<file path="src/rtl/uart_bus_master_pkg.sv">
// rtl/uart_bus_master_pkg.sv - command/response byte codes and parser states for the UART bus master.
package uart_bus_master_pkg;

  localparam logic [7:0] CMD_WRITE   = 8'h57;
  localparam logic [7:0] CMD_READ    = 8'h52;
  localparam logic [7:0] RSP_OK      = 8'h4B;
  localparam logic [7:0] RSP_ERR     = 8'h45;
  localparam logic [7:0] RSP_UNKNOWN = 8'h3F;

  typedef enum logic [2:0] {
    S_IDLE,
    S_ADDR,
    S_DATA,
    S_BUS,
    S_RESP
  } state_t;

endpackage

</file>
<file path="src/rtl/uart_byte_phy.sv">
// rtl/uart_byte_phy.sv - 8N1 byte receiver and transmitter, one bit period = UARTSPED+1 cycles.
module uart_byte_phy #(
  parameter logic [15:0] UARTSPED = 16'd269
) (
  input  logic       clk,
  input  logic       rst_n,
  input  logic       rx,
  output logic       tx,
  output logic [7:0] rx_data,
  output logic       rx_valid,
  output logic       rx_ferr,
  input  logic [7:0] tx_data,
  input  logic       tx_start,
  output logic       tx_busy
);
  localparam logic [15:0] HALF = UARTSPED >> 1;

  logic [1:0]  rx_sync;
  logic        rx_prev, rx_act;
  logic [3:0]  rx_idx;
  logic [15:0] rx_cnt;
  logic [7:0]  rx_sh;
  logic        rx_s;

  logic [8:0]  tx_sh;
  logic [3:0]  tx_idx;
  logic [15:0] tx_cnt;
  logic        tx_act, tx_last;

  assign rx_s    = rx_sync[1];
  assign rx_data = rx_sh;

  // Receiver goes idle at the stop-bit sample so a directly following start bit is seen.
  always_ff @(posedge clk or negedge rst_n) begin
    if (!rst_n) begin
      rx_sync  <= 2'b11;
      rx_prev  <= 1'b1;
      rx_act   <= 1'b0;
      rx_idx   <= '0;
      rx_cnt   <= '0;
      rx_sh    <= '0;
      rx_valid <= 1'b0;
      rx_ferr  <= 1'b0;
    end else begin
      rx_sync  <= {rx_sync[0], rx};
      rx_prev  <= rx_s;
      rx_valid <= 1'b0;
      rx_ferr  <= 1'b0;
      if (!rx_act) begin
        if (rx_prev && !rx_s) begin
          rx_act <= 1'b1;
          rx_cnt <= '0;
          rx_idx <= '0;
        end
      end else begin
        rx_cnt <= (rx_cnt == UARTSPED) ? 16'd0 : rx_cnt + 16'd1;
        if (rx_cnt == UARTSPED) rx_idx <= rx_idx + 4'd1;
        if (rx_cnt == HALF) begin
          if (rx_idx == 4'd0) begin
            if (rx_s) rx_act <= 1'b0;
          end else if (rx_idx <= 4'd8) begin
            rx_sh <= {rx_s, rx_sh[7:1]};
          end else begin
            rx_act   <= 1'b0;
            rx_valid <= rx_s;
            rx_ferr  <= !rx_s;
          end
        end
      end
    end
  end

  // Ready again in the last stop-bit cycle so back-to-back bytes have no idle gap.
  assign tx_last = tx_act && (tx_idx == 4'd9) && (tx_cnt == UARTSPED);
  assign tx_busy = tx_act && !tx_last;

  always_ff @(posedge clk or negedge rst_n) begin
    if (!rst_n) begin
      tx     <= 1'b1;
      tx_act <= 1'b0;
      tx_sh  <= '1;
      tx_idx <= '0;
      tx_cnt <= '0;
    end else if (tx_start && !tx_busy) begin
      tx     <= 1'b0;
      tx_act <= 1'b1;
      tx_sh  <= {1'b1, tx_data};
      tx_idx <= '0;
      tx_cnt <= '0;
    end else if (tx_act) begin
      if (tx_cnt == UARTSPED) begin
        tx_cnt <= '0;
        tx_idx <= tx_idx + 4'd1;
        tx     <= tx_sh[0];
        tx_sh  <= {1'b1, tx_sh[8:1]};
        if (tx_idx == 4'd9) tx_act <= 1'b0;
      end else begin
        tx_cnt <= tx_cnt + 16'd1;
      end
    end
  end

endmodule

</file>
<file path="src/rtl/uart_bus_master.sv">
// rtl/uart_bus_master.sv - UART command parser issuing single 32-bit bus reads/writes with serial responses.
module uart_bus_master
  import uart_bus_master_pkg::*;
#(
  parameter logic [15:0] UARTSPED = 16'd269,
  parameter logic [15:0] TIMEOUT  = 16'd1023
) (
  input  logic        clk_i,
  input  logic        rst_i,
  input  logic        uartRx_i,
  output logic        uartTx_o,
  output logic        stb_o,
  output logic        we_o,
  output logic [31:0] adr_o,
  output logic [3:0]  sel_o,
  output logic [31:0] dat_o,
  input  logic [31:0] dat_i,
  input  logic        ack_i
);
  state_t      state_q, state_d;
  logic [7:0]  rx_data, tx_data;
  logic        rx_valid, rx_ferr, tx_start, tx_busy, tx_accept;
  logic [1:0]  byte_cnt_q;
  logic [23:0] addr_sh_q;
  logic [15:0] tcnt_q;
  logic [31:0] resp_q;
  logic [2:0]  resp_left_q;
  logic        q_pend_q;
  logic        is_cmd, last_byte, timed_out;

  uart_byte_phy #(.UARTSPED(UARTSPED)) u_phy (
    .clk      (clk_i),
    .rst_n    (rst_i),
    .rx       (uartRx_i),
    .tx       (uartTx_o),
    .rx_data  (rx_data),
    .rx_valid (rx_valid),
    .rx_ferr  (rx_ferr),
    .tx_data  (tx_data),
    .tx_start (tx_start),
    .tx_busy  (tx_busy)
  );

  assign is_cmd    = (rx_data == CMD_WRITE) || (rx_data == CMD_READ);
  assign last_byte = rx_valid && (byte_cnt_q == 2'd3);
  assign timed_out = (tcnt_q == TIMEOUT);
  assign stb_o     = (state_q == S_BUS);
  assign sel_o     = {4{stb_o}};
  assign tx_accept = tx_start && !tx_busy;

  // A pending '?' for an unknown command goes out ahead of any frame response.
  always_comb begin
    state_d  = state_q;
    tx_start = 1'b0;
    tx_data  = resp_q[31:24];
    if (q_pend_q) begin
      tx_start = 1'b1;
      tx_data  = RSP_UNKNOWN;
    end else if (state_q == S_RESP) begin
      tx_start = 1'b1;
    end
    case (state_q)
      S_IDLE: if (rx_valid && is_cmd) state_d = S_ADDR;
      S_ADDR: begin
        if (rx_ferr) state_d = S_IDLE;
        else if (last_byte) state_d = we_o ? S_DATA : S_BUS;
      end
      S_DATA: begin
        if (rx_ferr) state_d = S_IDLE;
        else if (last_byte) state_d = S_BUS;
      end
      S_BUS:  if (ack_i || timed_out) state_d = S_RESP;
      S_RESP: if (tx_accept && !q_pend_q && resp_left_q == 3'd1) state_d = S_IDLE;
      default: state_d = S_IDLE;
    endcase
  end

  always_ff @(posedge clk_i or negedge rst_i) begin
    if (!rst_i) begin
      state_q     <= S_IDLE;
      byte_cnt_q  <= '0;
      addr_sh_q   <= '0;
      tcnt_q      <= '0;
      resp_q      <= '0;
      resp_left_q <= '0;
      q_pend_q    <= 1'b0;
      we_o        <= 1'b0;
      adr_o       <= '0;
      dat_o       <= '0;
    end else begin
      state_q <= state_d;
      tcnt_q  <= stb_o ? tcnt_q + 16'd1 : 16'd0;
      if (q_pend_q && !tx_busy) q_pend_q <= 1'b0;
      case (state_q)
        S_IDLE: begin
          if (rx_valid) begin
            if (is_cmd) begin
              we_o       <= (rx_data == CMD_WRITE);
              byte_cnt_q <= 2'd0;
            end else begin
              q_pend_q <= 1'b1;
            end
          end
        end
        S_ADDR: begin
          if (rx_valid) begin
            byte_cnt_q <= byte_cnt_q + 2'd1;
            addr_sh_q  <= {addr_sh_q[15:0], rx_data};
            if (last_byte) adr_o <= {addr_sh_q, rx_data[7:2], 2'b00};
          end
        end
        S_DATA: begin
          if (rx_valid) begin
            byte_cnt_q <= byte_cnt_q + 2'd1;
            dat_o      <= {dat_o[23:0], rx_data};
          end
        end
        S_BUS: begin
          if (ack_i) begin
            resp_q      <= we_o ? {RSP_OK, 24'h0} : dat_i;
            resp_left_q <= we_o ? 3'd1 : 3'd4;
          end else if (timed_out) begin
            resp_q      <= {RSP_ERR, 24'h0};
            resp_left_q <= 3'd1;
          end
        end
        S_RESP: begin
          if (tx_accept && !q_pend_q) begin
            resp_q      <= {resp_q[23:0], 8'h00};
            resp_left_q <= resp_left_q - 3'd1;
          end
        end
        default: ;
      endcase
    end
  end

endmodule
</file>
<file path="config.mk">
export PLATFORM = asap7
export DESIGN_NAME = uart_bus_master
export DESIGN_NICKNAME = d
export VERILOG_FILES = /design/src/rtl/uart_bus_master_pkg.sv /design/src/rtl/uart_byte_phy.sv /design/src/rtl/uart_bus_master.sv
export SDC_FILE = /design/constraint.sdc
export NUM_CORES = 1
export LEC_CHECK = 0
export ABC_AREA = 1
export CAP_MARGIN = 30
export CORE_MARGIN = 1.2
export CORE_UTILIZATION = 55
export CORNER = TC
export CTS_BUF_LIST = BUFx8_ASAP7_75t_R
export DETAILED_ROUTE_END_ITERATION = 8
export DONT_BUFFER_PORTS = 1
export HOLD_SLACK_MARGIN = 2.0
export PLACE_DENSITY = 0.71
export SKIP_LAST_GASP = 1
export SLEW_MARGIN = 20
export SYNTH_ARGS = -nofsm -noshare
export SYNTH_HDL_FRONTEND = slang
export SYNTH_SLANG_ARGS = --single-unit
</file>
<file path="constraint.sdc">
# times in ps, capacitances in fF
create_clock -name clk_i -period 345 [get_ports clk_i]
set_input_delay 34.5 -clock clk_i [delete_from_list [all_inputs] [get_ports clk_i]]
set_output_delay 34.5 -clock clk_i [all_outputs]
set_load 1 [all_outputs]
</file>
* Word-level counts from Yosys, hierarchy flattened
Cells that the tools add are included.
** Operators by class
- Add/sub/neg operators :: 7
- $lt $le $gt $ge :: 1
- Equal/unequal tests :: 24
- Muxes and demuxes :: 67
- Bitwise operators :: 1
- Reductions and logical operators :: 34
** Operators with widths (count)
- 2-to-1 mux 32 bit :: 4
- 2-to-1 mux 16 bit :: 7
- one-hot mux 32 bit (2 select lines) :: 1
- adder 16 x 1 -> 16 bit (second input constant) :: 3
- 2-to-1 mux 3 bit :: 11
- equality test 16 x 9 -> 1 bit (second input constant) :: 2
- 2-to-1 mux 1 bit :: 28
- 2-to-1 mux 9 bit :: 3
- 2-to-1 mux 4 bit :: 6
- equality test 16 x 10 -> 1 bit (second input constant) :: 1
- equality test 16 x 8 -> 1 bit (second input constant) :: 1
- equality test 8 x 7 -> 1 bit (second input constant) :: 2
- one-hot mux 3 bit (5 select lines) :: 1
- logical AND 1 bit :: 10
- inequality test 2 x 1 -> 1 bit (second input constant) :: 5
- nonzero test 2 bit :: 5
- AND reduction 3 bit :: 3
- adder 4 x 1 -> 4 bit (second input constant) :: 2
- 2-to-1 mux 8 bit :: 1
- AND reduction 2 bit :: 4
- AND reduction 4 bit :: 2
- equality test 3 x 1 -> 1 bit (second input constant) :: 2
- equality test 3 x 2 -> 1 bit (second input constant) :: 2
- 2-to-1 mux 2 bit :: 3
- other kinds (18) :: 25
** Storage, ports and cells
- Register bits :: 209
- Input port bits :: 36
- Logic and storage cells :: 157

* Longest topological paths before layout
- Depth in word-level cells :: 11
- Gate-level depth with buffers :: 12
- Gate-level depth less buffers :: 11

* Cells and area by module
From an unflattened synthesis, not the netlist that was laid out.
** Unflattened totals
- Cells, all modules :: 1142
- Area, all modules :: 160.030 µm²
** Modules (own cells, without submodules)
- uart_bus_master :: times used 1, cells an instance 724, area each 103.489 µm², seq. area each 54.588 µm²
- uart_byte_phy :: times used 1, cells an instance 418, area each 56.541 µm², seq. area each 24.261 µm²

* Least setup slack after synthesis
No wires, ideal clock.
- Path kind :: reg2reg
- Start point :: register tcnt_q[0]
- End point :: register resp_left_q[2]
- Arrival :: 300.5 ps
- Required time :: 318.3 ps
- Setup slack :: 17.8 ps
- Stages on the path, launching flop included :: 12
- Buffers on the path :: 1
- Clock period less this slack :: 327.2 ps
- Cells stage by stage :: DFFASRHQNx1 -> NOR2x1 -> NAND2x2 -> NOR2x2 -> NAND3x2 -> NOR2x1 -> NAND2x2 -> OAI21x1 -> NAND2x2 -> BUFx3 -> NAND2x1 -> OAI21x1
** On the way
- Word-level cells in the longest chain between the ends :: 3
** RTL lines
- start: declaration :: line uart_bus_master.sv:25 : logic [15:0] tcnt_q;
- start signal: assignment :: line uart_bus_master.sv:92 : tcnt_q <= stb_o ? tcnt_q + 16'd1 : 16'd0;
- equality test 16 x 10 -> 1 bit :: line uart_bus_master.sv:46 : assign timed_out = (tcnt_q == TIMEOUT);
- inequality test 3 x 1 -> 1 bit (no source line)
- AND reduction 3 bit (no source line)
- end signal: assignment :: line uart_bus_master.sv:121 : resp_left_q <= we_o ? 3'd1 : 3'd4;
- end signal: assignment :: line uart_bus_master.sv:130 : resp_left_q <= resp_left_q - 3'd1;
- end: declaration :: line uart_bus_master.sv:27 : logic [2:0] resp_left_q;
No other way between the ends.
A chain may end at the register's enable or synchronous reset.

* Worst setup path after layout
- Start point :: register u_phy.tx_cnt[10]
- End point :: register resp_q[13]
** On the way
- Word-level cells in the longest chain between the ends :: 9
** RTL lines
- start: declaration :: line uart_byte_phy.sv:27 : logic [15:0] tx_cnt;
- start signal: assignment :: line uart_byte_phy.sv:98 : tx_cnt <= tx_cnt + 16'd1;
- equality test 16 x 9 -> 1 bit :: line uart_byte_phy.sv:74 : assign tx_last = tx_act && (tx_idx == 4'd9) && (tx_cnt == UARTSPED);
- logical AND 1 bit :: line uart_byte_phy.sv:74
- zero test 1 bit :: line uart_byte_phy.sv:75 : assign tx_busy = tx_act && !tx_last;
- logical AND 1 bit :: line uart_byte_phy.sv:75
- zero test 1 bit :: line uart_bus_master.sv:49 : assign tx_accept = tx_start && !tx_busy;
- logical AND 1 bit :: line uart_bus_master.sv:49
- logical AND 1 bit :: line uart_bus_master.sv:128 : if (tx_accept && !q_pend_q) begin
- inequality test 2 x 1 -> 1 bit (no source line)
- AND reduction 3 bit (no source line)
- end signal: assignment :: line uart_bus_master.sv:120 : resp_q <= we_o ? {RSP_OK, 24'h0} : dat_i;
- end signal: assignment :: line uart_bus_master.sv:123 : resp_q <= {RSP_ERR, 24'h0};
- end signal: assignment :: line uart_bus_master.sv:129 : resp_q <= {resp_q[23:0], 8'h00};
- end: declaration :: line uart_bus_master.sv:26 : logic [31:0] resp_q;
No other way between the ends.

==> out/qor.yml <==
run_status:
  outcome: "finished, final reports clean"
timing:
  period_needed_ps: 337.7
  setup_ws_ps: 7.285
  setup_viol: 0
  rsz0062_at_grt: "yes"
  fin_tns_setup_ps: 0
  timing.final.crit_share_pct: 97.89
  timing.fmax_mhz: 2961
  final_hold_viol_count: 0
  report.final.slew_viol_count: 0
  tightest_pin_transition_ps: 138.6
  clock-skew-final_ps: 5.477
  max_slew_margin_pct: 56.70
  fin_hold_ws_ps: 4.745
synthesis:
  netlist_instances: 1069
  yosysWarningCount: 1
  postSynthRegisterBits: 208
  yosys_most_used_dff: "DFFASRHQNx1_ASAP7_75t_R"
  yosysSeqAreaShare_pct: 51.53
  synth_async_sr_flop_share_pct: 100.0
  netlist_area_um2: 153.0
  synth.distinct_cells: 37
  synthesis.area_per_instance_um2: 0.1431
worst_hold_path:
  hold-path-endpoint: "resp_q[13]"
  hp-start: "dat_i[13]"
  min_delay_path_depth: 5
  timing.hold.worst.class: "input port to flop"
place:
  placement.io_buffers: 0
  dp_hpwl_um: 1760
  routabilityCongestion: 0.5532
  dp_cells: 1387
  pre_cts_ws_ps: 5.870
  placement.cell_area_um2: 165.7
detailed_routing:
  detail_route.drc_violations: 0
  drt_first_pass_iters: 4
  routed_wirelength_um: 2609
  via_count: 9957
  drt_iter0_markers: 209
  route.detailed.wl_per_inst_um: 1.693
  post_drt_via_cell_ratio: 6.461
  final_antenna_net_count: 0
critical_path:
  worst-setup-path-type: "flop to flop"
  cp.arrival_ps: 399
  crit-reg2reg-launch: "u_phy.tx_cnt[10]"
  worst-endpoint-required_ps: 406
  r2r_cells: 11
  worst-path-max-fanout: 32
  ff2ff_setup_slack_ps: 7
  timing.critical_path.to_type: "flop"
  worst_r2r_endpoint: "resp_q[13]"
  worstSetupStartpointType: "flop"
power:
  power_leakage_nw: 134.0
  power_density_nw_per_um2: 6347
  peakVddDrop_mv: 5.443
layout:
  final_cell_mix: "DFFASRHQNx1_ASAP7_75t_R, TIEHIx1_ASAP7_75t_R, INVx1_ASAP7_75t_R, NOR2x1_ASAP7_75t_R, NAND2x1_ASAP7_75t_R"
  diodes: 0
  final_nets: 1437
  layout-drive-gt1-share_pct: 19.10
  instances_no_fill: 1541
  layout.cell_area.non_filler_um2: 181.5
  layout-area-overhead-vs-synth_pct: 18.60
floorplanning:
  initial_utilization_pct: 55.86
  die-height_um: 19.08
  core-area_um2: 273.9
  row_count: 61
  die_area_um2: 364.0
  ioPinCount: 107
  chipWidth_um: 19.08
global_routing:
  grt_start_max_net_pins: 209
  track_usage_pct: 8.656
  vias_in_the_first_global_route: 9201
  global_route.overflow_total: 0
  grt_first_pass_wirelength_um: 4326
flow_run:
  max-cap-violations: 0
clock_tree:
  clkSinkCount: 208
  cts_inserted_buffers: 25
  cts.htree.levels: 1
  cts_root_buffer: "BUFx8_ASAP7_75t_R"
  clock_transition_at_the_register_clock_pins_on_the_worst_setup_and_hold_paths_after_cts_ps: 16
  worst_skew_pair.late_latency_ps: 82
  clockBufferDepth: 3
  cts_tree: "done"
[how the worst max path moves through the flow]
stage	from	to	slack, ps	depth (start not counted)
floorplan	tcnt_q[0]	resp_left_q[2]	18	11
global route	u_phy.tx_cnt[12]	resp_q[31]	-6	11
detailed placement	tcnt_q[0]	resp_q[6]	6	11
CTS	tcnt_q[0]	resp_q[31]	9	11
finish	u_phy.tx_cnt[10]	resp_q[13]	7	11
global placement	tcnt_q[0]	resp_q[6]	13	11
[report_power, final]
group | internal [mW] | switching, mW
logic | 0.0611 | 0.0686
clock network | 0.338 | 0.249
registers | 0.417 | 0.0176
[stage by stage]
stage	util, %	total power [mW]
4_1_cts	65.58	1.152
3_3_place_gp	60.51	0.5323
3_5_place_dp	60.51	0.5332
2_1_floorplan	-	0.5251
6_report	66.25	1.152
5_1_grt	66.25	1.192
[registers in the layout (all words and copies together), names as in the netlist, 2 cells and up]
register,cells
resp_q,32
u_phy.rx_cnt,16
addr_sh_q,24
u_phy.rx_data,8
byte_cnt_q,2
u_phy.tx_idx,4
resp_left_q,3
dat_o,32
tcnt_q,16
adr_o,30
u_phy.tx_cnt,16
u_phy.rx_idx,4
u_phy.rx_sync,2
state_q,3
u_phy.tx_sh,8
[routing by layer]
layer  vias up  track usage (%)  wire length [µm]
M1        3848                -                 -
M2        5566            20.71               971
M3         447            17.73              1300
M4          94            2.228               234
M5           2            1.840               102
M6           0                0                 0
M7           -                0                 0
[worst max-delay path, stage by stage, from the launching register on]
cell,delay [ps]
DFFASRHQNx1_ASAP7_75t_R,69
AND2x2_ASAP7_75t_R,29
NAND2x1_ASAP7_75t_R,18
NOR2x1_ASAP7_75t_R,17
NAND2x1_ASAP7_75t_R,16
OAI21x1_ASAP7_75t_R,19
NAND2x1_ASAP7_75t_R,29
OAI21x1_ASAP7_75t_R,21
NAND2x2_ASAP7_75t_R,21
BUFx10_ASAP7_75t_R,37
NAND2x1_ASAP7_75t_R,20
OAI21x1_ASAP7_75t_R,11
[synthesized netlist by cell type, drive strengths merged (2+ instances only)]
cell	n	share of area (%)
DFFASRHQN	208	52
INV	187	5.4
NOR2	131	7.6
NAND2	118	6.9
AO21	104	5.9
OAI21	67	5.1
BUF	46	2.3
AND3	37	2.1
OA21	34	2.3
AOI22	23	2.2
AND2	22	1.3
OR3	13	0.74
AND4	11	0.73
AOI21	11	0.84
NAND3	10	1.1
OR2	8	0.46
OAI22	7	0.67
OR4	6	0.40
XOR2	6	0.63
AND5	3	0.23
AO32	3	0.23
AO22	2	0.17
AOI211	2	0.23
NOR3	2	0.21
XNOR2	2	0.21
[area by class of cell]
type,instances,area [µm²]
timing repair buffer,143,12.73
tie,210,9.185
inverter,187,8.281
clock inverter,11,0.5540
fill,1464,92.45
multi-input combinational,626,62.37
sequential,208,78.85
tap,122,3.558
clock buffer,34,5.949
[logic make-up (layout without fill, tap and decap cells)]
kind of cell | count (synthesis) | in the layout | synth area share (%)
AO/OA/AOI/OAI | 257 | 257 | 18.10
XOR/XNOR | 8 | 8 | 0.8385
buffers and inverters | 233 | 375 | 7.689
flip-flops | 208 | 208 | 51.53
other | 2 | 210 | 0.05717
AND/OR/NAND/NOR | 361 | 361 | 21.78
[repair_timing]
action                                 CTS  global route
hold buffers                           100             4
setup buffers                            0             2
setup endpoints to repair                0            33
endpoints found under the hold margin  241            17
(Power assumes the default switching activity.)
